This run uses the ASAP7 PDK with modified .lib files. The gates' delay, capacitance and power values were changed, so the results differ from those of the original ASAP7. The other PDK files (.lef, .gds, wire RC) are unchanged.

**config.mk**
```make
export PLATFORM = asap7
export DESIGN_NAME = wt_voice_sched
export DESIGN_NICKNAME = d
export VERILOG_FILES = /design/src/rtl/wt_sched_pkg.sv /design/src/rtl/wt_phase_acc.sv /design/src/rtl/wt_voice_sched.sv
export SDC_FILE = /design/constraint.sdc
export NUM_CORES = 1
export LEC_CHECK = 0
export BUFFER_PORTS_ARGS = -buffer_cell BUFx4_ASAP7_75t_R
export CAP_MARGIN = 10
export CORE_MARGIN = 1.5
export CORE_UTILIZATION = 35
export CORNER = WC
export DETAILED_ROUTE_END_ITERATION = 16
export PLACE_DENSITY = 0.63
export SKIP_CTS_REPAIR_TIMING = 1
export SLEW_MARGIN = 15
export SYNTH_ARGS = -nofsm -noshare
export SYNTH_HDL_FRONTEND = slang
export SYNTH_SLANG_ARGS = --single-unit
export TNS_END_PERCENT = 10
export WC_NLDM_LIB_FILES = /design/modified/asap7sc7p5t_AO_RVT_SS_nldm_211120.lib /design/modified/asap7sc7p5t_INVBUF_RVT_SS_nldm_220122.lib /design/modified/asap7sc7p5t_OA_RVT_SS_nldm_211120.lib /design/modified/asap7sc7p5t_SIMPLE_RVT_SS_nldm_211120.lib /design/modified/asap7sc7p5t_SEQ_RVT_SS_nldm_220123.lib
```
**constraint.sdc**
```tcl
# times in ps, capacitances in fF
create_clock -name clk -period 1080 [get_ports clk]
set_clock_uncertainty 10 [all_clocks]
set_input_delay 108 -clock clk [delete_from_list [all_inputs] [get_ports clk]]
set_output_delay 108 -clock clk [all_outputs]
set_load 1 [all_outputs]
```
**src/rtl/wt_sched_pkg.sv**
```systemverilog
// wt_sched_pkg: shared states, RAM geometry and sample conversion for wt_voice_sched.
// WT_GAIN_EN adds the MACC state used by the registered gain product.
package wt_sched_pkg;
  typedef enum logic [2:0] {
    IDLE, READ, CAPT, DONE
`ifdef WT_GAIN_EN
    , MACC
`endif
  } state_e;
  localparam int ADDR_W = 9;
  localparam int DATA_W = 16;
  localparam int OFFSET_BIN_MSB = DATA_W - 1;
  function automatic logic signed [DATA_W-1:0] offset_to_signed(input logic [DATA_W-1:0] d);
    return {~d[OFFSET_BIN_MSB], d[OFFSET_BIN_MSB-1:0]};
  endfunction
endpackage

```
**src/rtl/wt_phase_acc.sv**
```systemverilog
// wt_phase_acc: one voice phase accumulator; steps by inc when enabled, clears when disabled.
module wt_phase_acc #(
  parameter int PHASE_W = 24
) (
  input  logic               clk,
  input  logic               rst,
  input  logic               step,
  input  logic               en,
  input  logic [PHASE_W-1:0] inc,
  output logic [PHASE_W-1:0] phase
);
  logic [PHASE_W-1:0] phase_q, phase_d;
  always_comb phase_d = step ? (en ? phase_q + inc : '0) : phase_q;
  always_ff @(posedge clk or posedge rst)
    if (rst) phase_q <= '0;
    else phase_q <= phase_d;
  assign phase = phase_q;
endmodule

```
**src/rtl/wt_voice_sched.sv**
```systemverilog
// wt_voice_sched: time-multiplexed wavetable voice scheduler and mixer over a 1-cycle-read RAM.
// Define WT_GAIN_EN for per-voice 8-bit gain (adds one registered cycle per voice).
module wt_voice_sched
  import wt_sched_pkg::*;
#(
  parameter int NUM_VOICES = 4,
  parameter int PHASE_W    = 24
) (
  input  logic                          clk,
  input  logic                          rst,
  input  logic                          sample_tick,
  input  logic [NUM_VOICES-1:0]         voice_en,
  input  logic [NUM_VOICES*PHASE_W-1:0] phase_inc,
`ifdef WT_GAIN_EN
  input  logic [NUM_VOICES*8-1:0]       voice_gain,
`endif
  output logic [ADDR_W-1:0]             ram_addr,
  output logic                          ram_ce,
  output logic                          ram_re,
  output logic                          ram_we,
  input  logic [DATA_W-1:0]             ram_rdata,
  output logic [DATA_W-1:0]             sample_out,
  output logic                          sample_valid,
  output logic                          busy,
  output logic                          overrun
);
  localparam int LG = $clog2(NUM_VOICES);
  localparam int VW = LG > 0 ? LG : 1;
  localparam int AW = DATA_W + LG;
  state_e state_q, state_d;
  logic [VW-1:0] v_q, v_d;
  logic signed [AW-1:0] acc_q, acc_d;
  logic en_q, en_d, ovr_q, ovr_d, last;
  logic [ADDR_W-1:0] addr_q, addr_d, cur_addr;
  logic [DATA_W-1:0] out_q, out_d;
  logic signed [DATA_W-1:0] s, term;
  logic [PHASE_W-1:0] phase [NUM_VOICES];
  genvar i;
  for (i = 0; i < NUM_VOICES; i++) begin : g_voice
    wt_phase_acc #(.PHASE_W(PHASE_W)) u_acc (
      .clk  (clk),
      .rst  (rst),
      .step (state_q == READ && v_q == VW'(i)),
      .en   (voice_en[i]),
      .inc  (phase_inc[i*PHASE_W +: PHASE_W]),
      .phase(phase[i])
    );
  end
  assign s = offset_to_signed(ram_rdata);
  assign last = v_q == VW'(NUM_VOICES - 1);
  assign cur_addr = phase[v_q][PHASE_W-1 -: ADDR_W];
`ifdef WT_GAIN_EN
  localparam state_e FOLD = MACC;
  logic signed [DATA_W-1:0] prod_q, prod_d;
  logic signed [DATA_W+8:0] p;
  assign p = (DATA_W+9)'(s) * (DATA_W+9)'($signed({1'b0, voice_gain[v_q*8 +: 8]}));
  always_comb prod_d = state_q == CAPT ? (en_q ? p[DATA_W+7:8] : '0) : prod_q;
  always_ff @(posedge clk or posedge rst)
    if (rst) prod_q <= '0;
    else prod_q <= prod_d;
  assign term = prod_q;
`else
  localparam state_e FOLD = CAPT;
  assign term = en_q ? s : '0;
`endif
  always_comb begin
    state_d = state_q;
    v_d = v_q;
    acc_d = acc_q;
    en_d = en_q;
    addr_d = addr_q;
    out_d = out_q;
    ovr_d = sample_tick && state_q != IDLE;
    if (state_q == IDLE && sample_tick) begin
      state_d = READ;
      v_d = '0;
      acc_d = '0;
    end
    if (state_q == READ) begin
      state_d = CAPT;
      en_d = voice_en[v_q];
      addr_d = cur_addr;
    end
`ifdef WT_GAIN_EN
    if (state_q == CAPT) state_d = MACC;
`endif
    if (state_q == FOLD) begin
      acc_d = acc_q + AW'(term);
      state_d = last ? DONE : READ;
      v_d = last ? v_q : v_q + 1'b1;
      out_d = last ? DATA_W'(acc_d >>> LG) : out_q;
    end
    if (state_q == DONE) state_d = IDLE;
  end
  always_ff @(posedge clk or posedge rst)
    if (rst) begin
      state_q <= IDLE;
      v_q <= '0;
      acc_q <= '0;
      en_q <= 1'b0;
      ovr_q <= 1'b0;
      addr_q <= '0;
      out_q <= '0;
    end else begin
      state_q <= state_d;
      v_q <= v_d;
      acc_q <= acc_d;
      en_q <= en_d;
      ovr_q <= ovr_d;
      addr_q <= addr_d;
      out_q <= out_d;
    end
  assign ram_addr = state_q == READ ? cur_addr : addr_q;
  assign ram_ce = state_q == READ;
  assign ram_re = state_q == READ;
  assign ram_we = 1'b0;
  assign sample_out = out_q;
  assign sample_valid = state_q == DONE;
  assign busy = state_q != IDLE;
  assign overrun = ovr_q;
endmodule

```
**asap7_excerpts/config.mk**
```make
# Excerpt of asap7/config.mk
# A value set with ?= is a default, which the design's own settings replace.
export DONT_USE_CELLS          = *x1p*_ASAP7* *xp*_ASAP7*
export DONT_USE_CELLS          += SDF* ICG*
export MIN_ROUTING_LAYER       ?= M2
export MIN_CLK_ROUTING_LAYER   ?= M4
export MAX_ROUTING_LAYER       ?= M7
```
**asap7_excerpts/tech.lef**
```lef
# Excerpt of asap7/lef/asap7_tech_1x_201209.lef
LAYER M1
  TYPE ROUTING ;
  DIRECTION VERTICAL ;
  PITCH 0.036 ;
  WIDTH 0.018 ;
END M1
LAYER M2
  TYPE ROUTING ;
  DIRECTION HORIZONTAL ;
  WIDTH 0.018 ;
  PITCH 0.045 0.036 ;
END M2
LAYER M3
  TYPE ROUTING ;
  DIRECTION VERTICAL ;
  PITCH 0.036 ;
  WIDTH 0.018 ;
END M3
LAYER M4
  TYPE ROUTING ;
  DIRECTION HORIZONTAL ;
  PITCH 0.048 ;
  WIDTH 0.024 ;
END M4
LAYER M5
  TYPE ROUTING ;
  DIRECTION VERTICAL ;
  PITCH 0.048 ;
  WIDTH 0.024 ;
END M5
LAYER M6
  TYPE ROUTING ;
  DIRECTION HORIZONTAL ;
  PITCH 0.064 ;
  WIDTH 0.032 ;
END M6
LAYER M7
  TYPE ROUTING ;
  DIRECTION VERTICAL ;
  PITCH 0.064 ;
  WIDTH 0.032 ;
  TYPE ROUTING ;
  DIRECTION VERTICAL ;
END M7
# Excerpt of asap7/lef/asap7sc7p5t_28_R_1x_220121a.lef
SITE asap7sc7p5t
  CLASS CORE ;
  SIZE 0.054 BY 0.270 ;
END asap7sc7p5t
```
**asap7_excerpts/setRC.tcl**
```tcl
# Excerpt of asap7/setRC.tcl
# Resistance in kohm and capacitance in fF, per um of wire. Final timing uses extracted values instead.
set_layer_rc -layer M2 -resistance 4.62311E-02 -capacitance 1.84542E-01
set_layer_rc -layer M3 -resistance 3.63251E-02 -capacitance 1.53955E-01
set_layer_rc -layer M4 -resistance 2.03083E-02 -capacitance 1.89434E-01
set_layer_rc -layer M5 -resistance 1.93005E-02 -capacitance 1.71593E-01
set_layer_rc -layer M6 -resistance 1.18619E-02 -capacitance 1.76146E-01
set_layer_rc -layer M7 -resistance 1.25311E-02 -capacitance 1.47030E-01
set_wire_rc -signal -resistance 3.23151E-02 -capacitance 1.73323E-01
set_wire_rc -clock -resistance 5.13971E-02 -capacitance 1.44549E-01
```
**asap7_excerpts/modified/cells.lib**
```liberty
/* modified .lib: these are not the original PDK's values */
/* An excerpt, not the whole library; the values are the modified ones that the flow read. It holds,
   for a selection of cell families, the type with the most instances after synthesis. Some cells of
   the worst setup path after synthesis are included. Delay tables are given for some arcs of that
   path, cut to the rows and columns near its slews and loads. Of an arc's conditions, only those
   that set its delay on the path are kept. Further tables are examples, with their first few index
   points only. Units and nominal conditions, the same in each file, are given once. Other cells,
   attributes and tables are omitted. */
/* /design/modified/asap7sc7p5t_AO_RVT_SS_nldm_211120.lib (modified) */
library (asap7sc7p5t_AO_RVT_SS_nldm_211120) {
  delay_model : table_lookup;
  capacitive_load_unit (1,ff);
  leakage_power_unit : "1pW";
  time_unit : "1ps";
  voltage_unit : "1V";
  nom_voltage : 0.63;
  lu_table_template (delay_template_7x7_x1) {
    variable_1 : input_net_transition;
    variable_2 : total_output_net_capacitance;
  }
  power_lut_template (power_template_7x7_x1) {
    variable_1 : input_transition_time;
    variable_2 : total_output_net_capacitance;
  }
  cell (AO21x1_ASAP7_75t_R) {
    area : 0.08748;
    leakage_power () {
      value : 1260.5;
    }
    pin (Y) {
      direction : output;
      function : "(A1 * A2) + (B)";
      internal_power () {
        related_pin : "B";
        when : "(!A1 * !A2)";
        rise_power (power_template_7x7_x1) {
          index_1 ("5, 10");
          index_2 ("0.72, 1.44");
          values ( \
            "0.147796, 0.152644", \
            "0.143515, 0.14855" \
          );
        }
      }
    }
    pin (A1) {
      direction : input;
      capacitance : 0.632842;
      rise_capacitance : 0.632842;
      fall_capacitance : 0.623684;
    }
    pin (A2) {
      direction : input;
      capacitance : 0.64975;
      rise_capacitance : 0.649457;
      fall_capacitance : 0.64975;
    }
    pin (B) {
      direction : input;
      capacitance : 0.650843;
      rise_capacitance : 0.646169;
      fall_capacitance : 0.650843;
    }
  }
  cell (AO22x1_ASAP7_75t_R) {
    area : 0.13122;
    pin (Y) {
      direction : output;
      function : "(A1 * A2) + (B1 * B2)";
      timing () {
        related_pin : "B1";
        timing_sense : positive_unate;
        timing_type : combinational;
        when : "(!A1 * A2 * B2)";
        cell_rise (delay_template_7x7_x1) {
          index_1 ("10, 20, 40, 80");
          index_2 ("1.44, 2.88, 5.76");
          values ( \
            "34.0137, 43.3055, 60.8014", \
            "36.332, 45.6322, 63.1371", \
            "40.831, 50.1593, 67.686", \
            "48.0272, 57.5101, 75.1992" \
          );
        }
      }
    }
    pin (A1) {
      direction : input;
      capacitance : 0.42732;
      rise_capacitance : 0.42732;
      fall_capacitance : 0.425601;
    }
    pin (A2) {
      direction : input;
      capacitance : 0.468235;
      rise_capacitance : 0.465314;
      fall_capacitance : 0.468235;
    }
    pin (B1) {
      direction : input;
      capacitance : 0.454866;
      rise_capacitance : 0.454866;
      fall_capacitance : 0.448982;
    }
    pin (B2) {
      direction : input;
      capacitance : 0.486319;
      rise_capacitance : 0.486319;
      fall_capacitance : 0.486094;
    }
  }
}
/* /design/modified/asap7sc7p5t_INVBUF_RVT_SS_nldm_220122.lib (modified) */
library (asap7sc7p5t_INVBUF_RVT_SS_nldm_211120) {
  lu_table_template (delay_template_7x7_x1) {
    variable_1 : input_net_transition;
    variable_2 : total_output_net_capacitance;
  }
  cell (BUFx2_ASAP7_75t_R) {
    area : 0.0729;
    leakage_power () {
      value : 1206.98;
    }
    pin (Y) {
      direction : output;
      function : "A";
    }
    pin (A) {
      direction : input;
      capacitance : 0.7091;
      rise_capacitance : 0.7091;
      fall_capacitance : 0.708925;
    }
  }
  cell (BUFx4f_ASAP7_75t_R) {
    area : 0.11664;
    pin (Y) {
      direction : output;
      function : "A";
      timing () {
        related_pin : "A";
        timing_sense : positive_unate;
        timing_type : combinational;
        cell_rise (delay_template_7x7_x1) {
          index_1 ("20, 40, 80");
          index_2 ("2.88, 5.76");
          values ( \
            "49.4657, 58.4822", \
            "60.9642, 69.9794", \
            "77.3704, 86.6816" \
          );
        }
      }
    }
    pin (A) {
      direction : input;
      capacitance : 1.32806;
      rise_capacitance : 1.32806;
      fall_capacitance : 1.32694;
    }
  }
  cell (INVx1_ASAP7_75t_R) {
    area : 0.04374;
    leakage_power () {
      value : 608.156;
    }
    pin (Y) {
      direction : output;
      function : "!A";
    }
    pin (A) {
      direction : input;
      capacitance : 0.792909;
      rise_capacitance : 0.792909;
      fall_capacitance : 0.792013;
    }
  }
  cell (INVx3_ASAP7_75t_R) {
    area : 0.0729;
    pin (Y) {
      direction : output;
      function : "!A";
      timing () {
        related_pin : "A";
        timing_sense : negative_unate;
        timing_type : combinational;
        cell_rise (delay_template_7x7_x1) {
          index_1 ("80, 160");
          index_2 ("1.44, 2.88, 5.76, 11.52");
          values ( \
            "31.5266, 42.289, 58.7705, 82.6352", \
            "40.869, 55.8124, 78.6277, 112.08" \
          );
        }
      }
    }
    pin (A) {
      direction : input;
      capacitance : 2.24977;
      rise_capacitance : 2.24977;
      fall_capacitance : 2.24653;
    }
  }
}
/* /design/modified/asap7sc7p5t_OA_RVT_SS_nldm_211120.lib (modified) */
library (asap7sc7p5t_OA_RVT_SS_nldm_211120) {
  lu_table_template (delay_template_7x7_x1) {
    variable_1 : input_net_transition;
    variable_2 : total_output_net_capacitance;
  }
  cell (OA21x2_ASAP7_75t_R) {
    area : 0.10206;
    leakage_power () {
      value : 2845.08;
    }
    pin (Y) {
      direction : output;
      function : "(A1 * B) + (A2 * B)";
    }
    pin (A1) {
      direction : input;
      capacitance : 0.477095;
      rise_capacitance : 0.472748;
      fall_capacitance : 0.477095;
    }
    pin (A2) {
      direction : input;
      capacitance : 0.504919;
      rise_capacitance : 0.504919;
      fall_capacitance : 0.504195;
    }
    pin (B) {
      direction : input;
      capacitance : 0.494395;
      rise_capacitance : 0.494395;
      fall_capacitance : 0.488759;
    }
  }
  cell (OAI22x1_ASAP7_75t_R) {
    area : 0.1458;
    pin (Y) {
      direction : output;
      function : "(!A1 * !A2) + (!B1 * !B2)";
      timing () {
        related_pin : "B2";
        timing_sense : negative_unate;
        timing_type : combinational;
        when : "(A1 * A2 * !B1)";
        cell_rise (delay_template_7x7_x1) {
          index_1 ("20, 40");
          index_2 ("1.44, 2.88, 5.76");
          values ( \
            "42.3107, 57.2235, 86.3726", \
            "52.6451, 67.4128, 96.5488" \
          );
        }
      }
    }
    pin (A1) {
      direction : input;
      capacitance : 0.917327;
      rise_capacitance : 0.910003;
      fall_capacitance : 0.917327;
    }
    pin (A2) {
      direction : input;
      capacitance : 1.04605;
      rise_capacitance : 1.04605;
      fall_capacitance : 1.04419;
    }
    pin (B1) {
      direction : input;
      capacitance : 0.837162;
      rise_capacitance : 0.837162;
      fall_capacitance : 0.834829;
    }
    pin (B2) {
      direction : input;
      capacitance : 0.965777;
      rise_capacitance : 0.965777;
      fall_capacitance : 0.95551;
    }
  }
}
/* /design/modified/asap7sc7p5t_SIMPLE_RVT_SS_nldm_211120.lib (modified) */
library (asap7sc7p5t_SIMPLE_RVT_SS_nldm_211120) {
  lu_table_template (delay_template_7x7_x1) {
    variable_1 : input_net_transition;
    variable_2 : total_output_net_capacitance;
  }
  power_lut_template (power_template_7x7_x1) {
    variable_1 : input_transition_time;
    variable_2 : total_output_net_capacitance;
  }
  cell (AND2x2_ASAP7_75t_R) {
    area : 0.08748;
    leakage_power () {
      value : 1716.43;
    }
    pin (Y) {
      direction : output;
      function : "(A * B)";
    }
    pin (A) {
      direction : input;
      capacitance : 0.52357;
      rise_capacitance : 0.52357;
      fall_capacitance : 0.51147;
    }
    pin (B) {
      direction : input;
      capacitance : 0.573754;
      rise_capacitance : 0.573169;
      fall_capacitance : 0.573754;
    }
  }
  cell (AND3x1_ASAP7_75t_R) {
    area : 0.08748;
    pin (Y) {
      direction : output;
      function : "(A * B * C)";
      timing () {
        related_pin : "A";
        timing_sense : positive_unate;
        timing_type : combinational;
        cell_rise (delay_template_7x7_x1) {
          index_1 ("40, 80, 160, 320");
          index_2 ("1.44, 2.88, 5.76");
          values ( \
            "81.7639, 99.1506, 131.405", \
            "97.3513, 115.236, 147.681", \
            "119.635, 137.871, 170.405", \
            "152.883, 171.241, 204.141" \
          );
        }
      }
    }
    pin (A) {
      direction : input;
      capacitance : 0.641942;
      rise_capacitance : 0.640044;
      fall_capacitance : 0.641942;
    }
    pin (B) {
      direction : input;
      capacitance : 0.598026;
      rise_capacitance : 0.598026;
      fall_capacitance : 0.587321;
    }
    pin (C) {
      direction : input;
      capacitance : 0.597101;
      rise_capacitance : 0.597101;
      fall_capacitance : 0.584328;
    }
  }
  cell (FAx1_ASAP7_75t_R) {
    area : 0.20412;
    pin (CON) {
      direction : output;
      function : "(!A * !B) + (!A * !CI) + (!B * !CI)";
      timing () {
        related_pin : "B";
        timing_sense : negative_unate;
        timing_type : combinational;
        when : "(A * !CI)";
        cell_fall (delay_template_7x7_x1) {
          index_1 ("40, 80, 160");
          index_2 ("0.72, 1.44");
          values ( \
            "45.3668, 54.3505", \
            "59.8646, 71.3519", \
            "79.1576, 94.7703" \
          );
        }
      }
    }
    pin (SN) {
      direction : output;
      function : "(A * B * !CI) + (A * !B * CI) + (!A * B * CI) + (!A * !B * !CI)";
    }
    pin (A) {
      direction : input;
      capacitance : 1.73186;
      rise_capacitance : 1.73186;
      fall_capacitance : 1.72846;
    }
    pin (B) {
      direction : input;
      capacitance : 1.89496;
      rise_capacitance : 1.89391;
      fall_capacitance : 1.89496;
    }
    pin (CI) {
      direction : input;
      capacitance : 1.43798;
      rise_capacitance : 1.43325;
      fall_capacitance : 1.43798;
    }
  }
  cell (MAJx2_ASAP7_75t_R) {
    area : 0.13122;
    leakage_power () {
      value : 2233.24;
    }
    pin (Y) {
      direction : output;
      function : "(A * B) + (A * C) + (B * C)";
    }
    pin (A) {
      direction : input;
      capacitance : 0.572556;
      rise_capacitance : 0.572262;
      fall_capacitance : 0.572556;
    }
    pin (B) {
      direction : input;
      capacitance : 1.07762;
      rise_capacitance : 1.06896;
      fall_capacitance : 1.07762;
    }
    pin (C) {
      direction : input;
      capacitance : 0.9091;
      rise_capacitance : 0.9091;
      fall_capacitance : 0.907341;
    }
  }
  cell (NAND2x1_ASAP7_75t_R) {
    area : 0.08748;
    leakage_power () {
      value : 1030.1;
    }
    pin (Y) {
      direction : output;
      function : "(!A) + (!B)";
      timing () {
        related_pin : "A";
        timing_sense : negative_unate;
        timing_type : combinational;
        cell_rise (delay_template_7x7_x1) {
          index_1 ("5, 10");
          index_2 ("0.72, 1.44");
          values ( \
            "21.7385, 28.6315", \
            "24.1263, 31.0785" \
          );
        }
      }
    }
    pin (A) {
      direction : input;
      capacitance : 1.23012;
      rise_capacitance : 1.23012;
      fall_capacitance : 1.18692;
    }
    pin (B) {
      direction : input;
      capacitance : 1.22951;
      rise_capacitance : 1.22939;
      fall_capacitance : 1.22951;
    }
  }
  cell (NOR2x1_ASAP7_75t_R) {
    area : 0.08748;
    leakage_power () {
      value : 1325.48;
    }
    pin (Y) {
      direction : output;
      function : "(!A * !B)";
      timing () {
        related_pin : "A";
        timing_sense : negative_unate;
        timing_type : combinational;
        cell_rise (delay_template_7x7_x1) {
          index_1 ("5, 10");
          index_2 ("0.72, 1.44");
          values ( \
            "15.1997, 20.2683", \
            "16.9787, 22.0849" \
          );
        }
      }
    }
    pin (A) {
      direction : input;
      capacitance : 0.883793;
      rise_capacitance : 0.858306;
      fall_capacitance : 0.883793;
    }
    pin (B) {
      direction : input;
      capacitance : 0.898315;
      rise_capacitance : 0.898315;
      fall_capacitance : 0.896695;
    }
  }
  cell (OR2x2_ASAP7_75t_R) {
    area : 0.08748;
    leakage_power () {
      value : 1256.16;
    }
    pin (Y) {
      direction : output;
      function : "(A) + (B)";
    }
    pin (A) {
      direction : input;
      capacitance : 0.539259;
      rise_capacitance : 0.529693;
      fall_capacitance : 0.539259;
    }
    pin (B) {
      direction : input;
      capacitance : 0.554976;
      rise_capacitance : 0.554976;
      fall_capacitance : 0.553829;
    }
  }
  cell (OR3x1_ASAP7_75t_R) {
    area : 0.08748;
    pin (Y) {
      direction : output;
      function : "(A) + (B) + (C)";
      timing () {
        related_pin : "A";
        timing_sense : positive_unate;
        timing_type : combinational;
        cell_rise (delay_template_7x7_x1) {
          index_1 ("10, 20, 40");
          index_2 ("0.72, 1.44");
          values ( \
            "24.5653, 30.2994", \
            "28.6374, 34.341", \
            "34.9364, 40.6855" \
          );
        }
      }
    }
    pin (A) {
      direction : input;
      capacitance : 0.626064;
      rise_capacitance : 0.626064;
      fall_capacitance : 0.62522;
    }
    pin (B) {
      direction : input;
      capacitance : 0.582429;
      rise_capacitance : 0.574912;
      fall_capacitance : 0.582429;
    }
    pin (C) {
      direction : input;
      capacitance : 0.583023;
      rise_capacitance : 0.572839;
      fall_capacitance : 0.583023;
    }
  }
  cell (TIEHIx1_ASAP7_75t_R) {
    area : 0.04374;
    leakage_power () {
      value : 0.722253;
    }
    pin (H) {
      direction : output;
      function : "1";
    }
  }
  cell (XNOR2x2_ASAP7_75t_R) {
    area : 0.16038;
    leakage_power () {
      value : 2263.17;
    }
    pin (Y) {
      direction : output;
      function : "(A * B) + (!A * !B)";
      timing () {
        related_pin : "A";
        timing_sense : positive_unate;
        timing_type : combinational;
        when : "B";
        cell_rise (delay_template_7x7_x1) {
          index_1 ("5, 10");
          index_2 ("1.44, 2.88, 5.76");
          values ( \
            "42.8604, 50.7704, 64.4373", \
            "44.6392, 52.5519, 66.2202" \
          );
        }
      }
      internal_power () {
        related_pin : "B";
        when : "!A";
        rise_power (power_template_7x7_x1) {
          index_1 ("5, 10, 20");
          index_2 ("1.44, 2.88");
          values ( \
            "0.611063, 0.619781", \
            "0.605471, 0.614006", \
            "0.599955, 0.60854" \
          );
        }
      }
    }
    pin (A) {
      direction : input;
      capacitance : 0.893169;
      rise_capacitance : 0.892363;
      fall_capacitance : 0.893169;
    }
    pin (B) {
      direction : input;
      capacitance : 0.850203;
      rise_capacitance : 0.850203;
      fall_capacitance : 0.765912;
    }
  }
}
/* /design/modified/asap7sc7p5t_SEQ_RVT_SS_nldm_220123.lib (modified) */
library (asap7sc7p5t_SEQ_RVT_SS_nldm_220123) {
  lu_table_template (delay_template_7x7) {
    variable_1 : input_net_transition;
    variable_2 : total_output_net_capacitance;
  }
  power_lut_template (passive_power_template_7x1) {
    variable_1 : input_transition_time;
  }
  cell (DFFASRHQNx1_ASAP7_75t_R) {
    area : 0.37908;
    leakage_power () {
      value : 3684.04;
    }
    pin (QN) {
      direction : output;
      function : "IQN";
      timing () {
        related_pin : "CLK";
        timing_sense : non_unate;
        timing_type : rising_edge;
        cell_fall (delay_template_7x7) {
          index_1 ("5, 10");
          index_2 ("2.88, 5.76");
          values ( \
            "116.361, 139.377", \
            "118.44, 141.44" \
          );
        }
      }
    }
    pin (CLK) {
      direction : input;
      capacitance : 0.455681;
      rise_capacitance : 0.455681;
      fall_capacitance : 0.455066;
      internal_power () {
        when : "(!D * !RESETN * !SETN * !QN)";
        rise_power (passive_power_template_7x1) {
          index_1 ("5, 10, 20");
          values ( \
            "0.32477, 0.322365, 0.318555" \
          );
        }
      }
    }
    pin (D) {
      direction : input;
      capacitance : 0.554202;
      rise_capacitance : 0.554202;
      fall_capacitance : 0.547778;
    }
    pin (RESETN) {
      direction : input;
      capacitance : 0.739226;
      rise_capacitance : 0.739226;
      fall_capacitance : 0.736119;
    }
    pin (SETN) {
      direction : input;
      capacitance : 1.07773;
      rise_capacitance : 1.07773;
      fall_capacitance : 1.0772;
    }
    ff (IQN,IQNN) {
      clear : "!SETN";
      clocked_on : "CLK";
      next_state : "!D";
      preset : "!RESETN";
    }
  }
}
```
Results with the modified .lib:
Cells and area after synthesis, for the excerpt's cell types
Instances and area: INVx1 (number 196, area 8.573 sq um); AO21x1 (number 193, area 16.884 sq um); AND2x2 (number 189, area 16.534 sq um); XNOR2x2 (number 159, area 25.500 sq um); DFFASRHQNx1 (number 145, area 54.967 sq um); OA21x2 (number 95, area 9.696 sq um); NAND2x1 (number 88, area 7.698 sq um); MAJx2 (number 56, area 7.348 sq um); AND3x1 (number 56, area 4.899 sq um); OR2x2 (number 49, area 4.287 sq um); NOR2x1 (number 48, area 4.199 sq um); BUFx2 (number 42, area 3.062 sq um); OR3x1 (number 36, area 3.149 sq um); AO22x1 (number 20, area 2.624 sq um); OAI22x1 (number 15, area 2.187 sq um); FAx1 (number 5, area 1.021 sq um); INVx3 (number 2, area 0.146 sq um); BUFx4f (number 1, area 0.117 sq um); TIEHIx1 (number 1, area 0.044 sq um); types not in the excerpt (30) (number 369, area 47.414 sq um); total (number 1765, area 220.348 sq um).

Worst setup path after synthesis, arc by arc
Ideal clock, no wire load.

Kind: reg-to-reg. Launch clock arrival: 0.0 ps.

Arcs: DFFASRHQNx1 (arc CLK -> QN, edge in and out rise -> fall, input slew 0.0 ps, load capacitance 5.33 fF, cell delay 133.9 ps, output arrival 133.9 ps); INVx3 (arc A -> Y, edge in and out fall -> rise, input slew 93.0 ps, load capacitance 3.79 fF, cell delay 50.0 ps, output arrival 183.9 ps); BUFx6f (arc A -> Y, edge in and out rise -> rise, input slew 61.4 ps, load capacitance 7.22 fF, cell delay 74.3 ps, output arrival 258.2 ps); BUFx4f (arc A -> Y, edge in and out rise -> rise, input slew 42.6 ps, load capacitance 5.53 fF, cell delay 70.3 ps, output arrival 328.5 ps); BUFx2 (arc A -> Y, edge in and out rise -> rise, input slew 45.1 ps, load capacitance 6.93 fF, cell delay 97.7 ps, output arrival 426.2 ps); AND3x1 (arc A -> Y, edge in and out rise -> rise, input slew 94.2 ps, load capacitance 1.89 fF, cell delay 107.0 ps, output arrival 533.2 ps); FAx1 (arc B -> CON, edge in and out rise -> fall, input slew 64.6 ps, load capacitance 1.38 fF, cell delay 63.9 ps, output arrival 597.0 ps); INVx1 (arc A -> Y, edge in and out fall -> rise, input slew 71.7 ps, load capacitance 1.67 fF, cell delay 52.4 ps, output arrival 649.5 ps); AND2x2 (arc B -> Y, edge in and out rise -> rise, input slew 63.0 ps, load capacitance 0.91 fF, cell delay 72.0 ps, output arrival 721.4 ps); MAJx2 (arc C -> Y, edge in and out rise -> rise, input slew 28.1 ps, load capacitance 0.45 fF, cell delay 47.6 ps, output arrival 769.1 ps); AO22x1 (arc B1 -> Y, edge in and out rise -> rise, input slew 20.4 ps, load capacitance 3.41 fF, cell delay 49.0 ps, output arrival 818.0 ps); AOI21x1 (arc A1 -> Y, edge in and out rise -> fall, input slew 52.8 ps, load capacitance 0.76 fF, cell delay 21.8 ps, output arrival 839.8 ps); OA31x2 (arc A1 -> Y, edge in and out fall -> fall, input slew 23.3 ps, load capacitance 1.85 fF, cell delay 67.7 ps, output arrival 907.5 ps); OAI22x1 (arc B2 -> Y, edge in and out fall -> rise, input slew 35.9 ps, load capacitance 2.58 fF, cell delay 62.3 ps, output arrival 969.8 ps); AND3x1 (arc B -> Y, edge in and out rise -> rise, input slew 92.7 ps, load capacitance 0.63 fF, cell delay 86.2 ps, output arrival 1056.0 ps); OR3x1 (arc A -> Y, edge in and out rise -> rise, input slew 35.6 ps, load capacitance 0.55 fF, cell delay 32.2 ps, output arrival 1088.3 ps).

Data arrival time: 1088.3 ps. Data required time: 1030.8 ps. Path slack: -57.4 ps.

Results with the modified .lib:
==> out/metrics.cfg <==
[grt]
grt_pass1_wl_um = 8230
overflow = 0
grt_max_degree = 70
grt_pass1_vias = 15800
track_usage = 0.0806

[detailed_routing]
first_iter_violations = 451
vias = 17600
ant_nets = 0
routed-wl-m3_um = 2590
vias_per_cell = 7.54
drc = 0
first_pass_iters = 6
dr_wl_m4_um = 468
routedLengthm2_um = 2190
drt-total-wl_um = 5390
wl_per_cell_um = 2.31

[placed_design]
place.gp.congestion = 0.586
dpl_cell_area_um2 = 245
portBuffers = 148
place_inst = 2208
place_ws_ps = 131
hpwlAfterDp_um = 4180

[synthesis]
yosysWarnings = 1
synth-async-reset-ratio = 1.00
ys_types = 49
syn_inst = 1765
ys_top_cells_by_area = DFFASRHQNx1 25%, XNOR2x2 12%, AO21x1 7.7%
synth_most_common_cell = INVx1
syn_avg_cell_area_um2 = 0.125
synth_top_cell_by_area = DFFASRHQNx1
ys_top_cells_by_count = 196 x INVx1, 193 x AO21x1, 189 x AND2x2
netlist_area_um2 = 220
synth_top_area_share = 0.249
synth_ff_type = DFFASRHQNx1
synth-seq-area-share = 0.249
ys_seq_elements = 145

[run_status]
status = complete, no violations

[cts]
cts_root_buf = BUFx8
cts_tree = done
cts_buffer_depth = 2
clock-sinks = 145
h-tree-depth = 4
clkTransAtPathRegs_ps = 41
cts_buffers = 17
clkLatencyLatePin_ps = 253

[floorplan]
core_area_um2 = 622
die_h_um = 28.1
chipWidth_um = 28.1
rows = 92
ios = 150
start_util = 0.354
die_area_um2 = 789

[sta]
relSlewSlack = 0.179
setup_viol_count_final = 0
fin_crit_sh = 0.949
whs_ps = 11.0
period_needed_ps = 1025
rsz0062_at_grt = false
finalMaxSlewViolations = 0
finalHoldViolations = 0
setup_ws_ps = 55.1
max_freq_mhz = 976
worstMarginPinSlew_ps = 263

[finish]
n_antenna_cell = 0
syn2layout_area_growth_pct = 17.7
final_util = 0.417
design_area_um2 = 259
layout-drive-gt1-share = 0.450
nFillCells = 3159
fin_nets = 2268
fin_cells = 2339

[flow_run]
drv_cap = 0

[critical_path]
arrival_ps = 907
crit_required_ps = 962
r2r_slack_ps = 105
critPathLaunchType = flop
cp_slowest_cell = DFFASRHQNx1
criticalPathCategory = reg -> out
crit_fanout = 11
crit_chain = NAND2x2, BUFx2, INVx3, AOI21x1, BUFx4
crit_path_end_kind = output pin
slowest_delay_ps = 157

[power]
p_per_area_nw_per_um2 = 6210
leakagePower_nw = 2300
ir_drop_v = 0.00209

[hold_path]
hp-class = in -> reg

cell type report:
cell class / count / area [um2] / area share
tie: 146 / 6.39 / 0.0246
tap: 184 / 5.37 / 0.0207
multi-input combinational: 1366 / 153 / 0.588
sequential: 145 / 55.0 / 0.212
clock buffer: 27 / 6.66 / 0.0257
inverter: 204 / 9.20 / 0.0355
clock inverter: 3 / 0.248 / 0.000956
timing repair buffer: 264 / 23.9 / 0.0923
state kept, by name (all words and copies together), names as in the netlist:
signal and cells:
acc_q 18, addr_q 9, en_q 1, g_voice.u_acc.phase 96, overrun 1, sample_out 16, state_q 2, v_q 2
per-layer routing:
layer,up-vias,track usage,share of wire
M7,-,0,0
M1,6763,-,-
M5,0,0.0234,0.027
M3,822,0.156,0.48
M6,0,0,0
M2,9934,0.188,0.41
M4,116,0.0256,0.087
cells in the final DEF (no fill, tap or decap), types with 5 or more instances in the layout:
cell type    instances
NOR2x1              48
OA222x2             13
AND3x1              56
AOI21x1             37
MAJx2               56
NAND3x1              6
AO32x1              26
AO22x1              20
BUFx3                5
BUFx16f             16
INVx1              192
DFFASRHQNx1        145
OR4x1               10
NOR3x1               7
OA21x2              95
TIEHIx1            145
AO221x1             22
OA211x2             58
INVx2                8
BUFx2              109
OR2x2               49
AO21x1             193
AND5x1               5
BUFx4f               5
AND2x2             189
XNOR2x2            159
BUFx4              148
FAx1                 5
AND4x1              26
NAND2x1             86
XOR2x2              19
AOI211x1             7
OAI21x1             93
OA31x2               8
OR3x1               36
OAI22x1             15
report_power, final:
| part | internal, mW | switching (mW) | leakage (nW) | total [mW] |
|---|---|---|---|---|
| registers | 0.307 | 0.0788 | 303 | 0.386 |
| logic | 0.642 | 0.401 | 1900 | 1.05 |
| clock network | 0.115 | 0.0644 | 93.6 | 0.180 |
| total | 1.06 | 0.545 | 2300 | 1.61 |
critical path: cells and delay by family, from the launching register on:
family | cells | cell delay (ps)
flops | 1 | 157
buf+inv | 3 | 340
simple gates | 1 | 105
compound gates | 1 | 50
kinds of logic (layout without fill, tap and decap cells):
logic type	count (synthesis)	after routing	share of synthesized area
adder cells (fa/ha/maj)	61	61	0.0380
other	2	146	0.000397
XOR/XNOR	179	179	0.130
AO/OA/AOI/OAI	600	600	0.306
AND/OR/NAND/NOR	526	526	0.217
flip-flops	145	145	0.249
buffers and inverters	252	498	0.0581
worst paths after layout:
check                                            end                      start  cells after the start
setup / recovery                         ram_addr[3]                 state_q[1]                      5
hold / removal             g_voice[3].u_acc.phase[9]                voice_en[3]                      4
setup reg to reg                           acc_q[15]                       en_q                     10
hold reg to reg            g_voice[3].u_acc.phase[9]  g_voice[3].u_acc.phase[9]                      1
max in group asynchronous  g_voice[3].u_acc.phase[5]                        rst                      7
min in group asynchronous              sample_out[2]                        rst                      4
metrics by stage:
| stage | TNS [ps] | total power [mW] |
|---|---|---|
| floorplan | -245 | 1.29 |
| global placement | 0 | 1.41 |
| detailed placement | 0 | 1.42 |
| CTS | -570 | 1.60 |
| global route | 0 | 1.67 |
| finish | 0 | 1.61 |
Power figures use the tool's default switching activity.
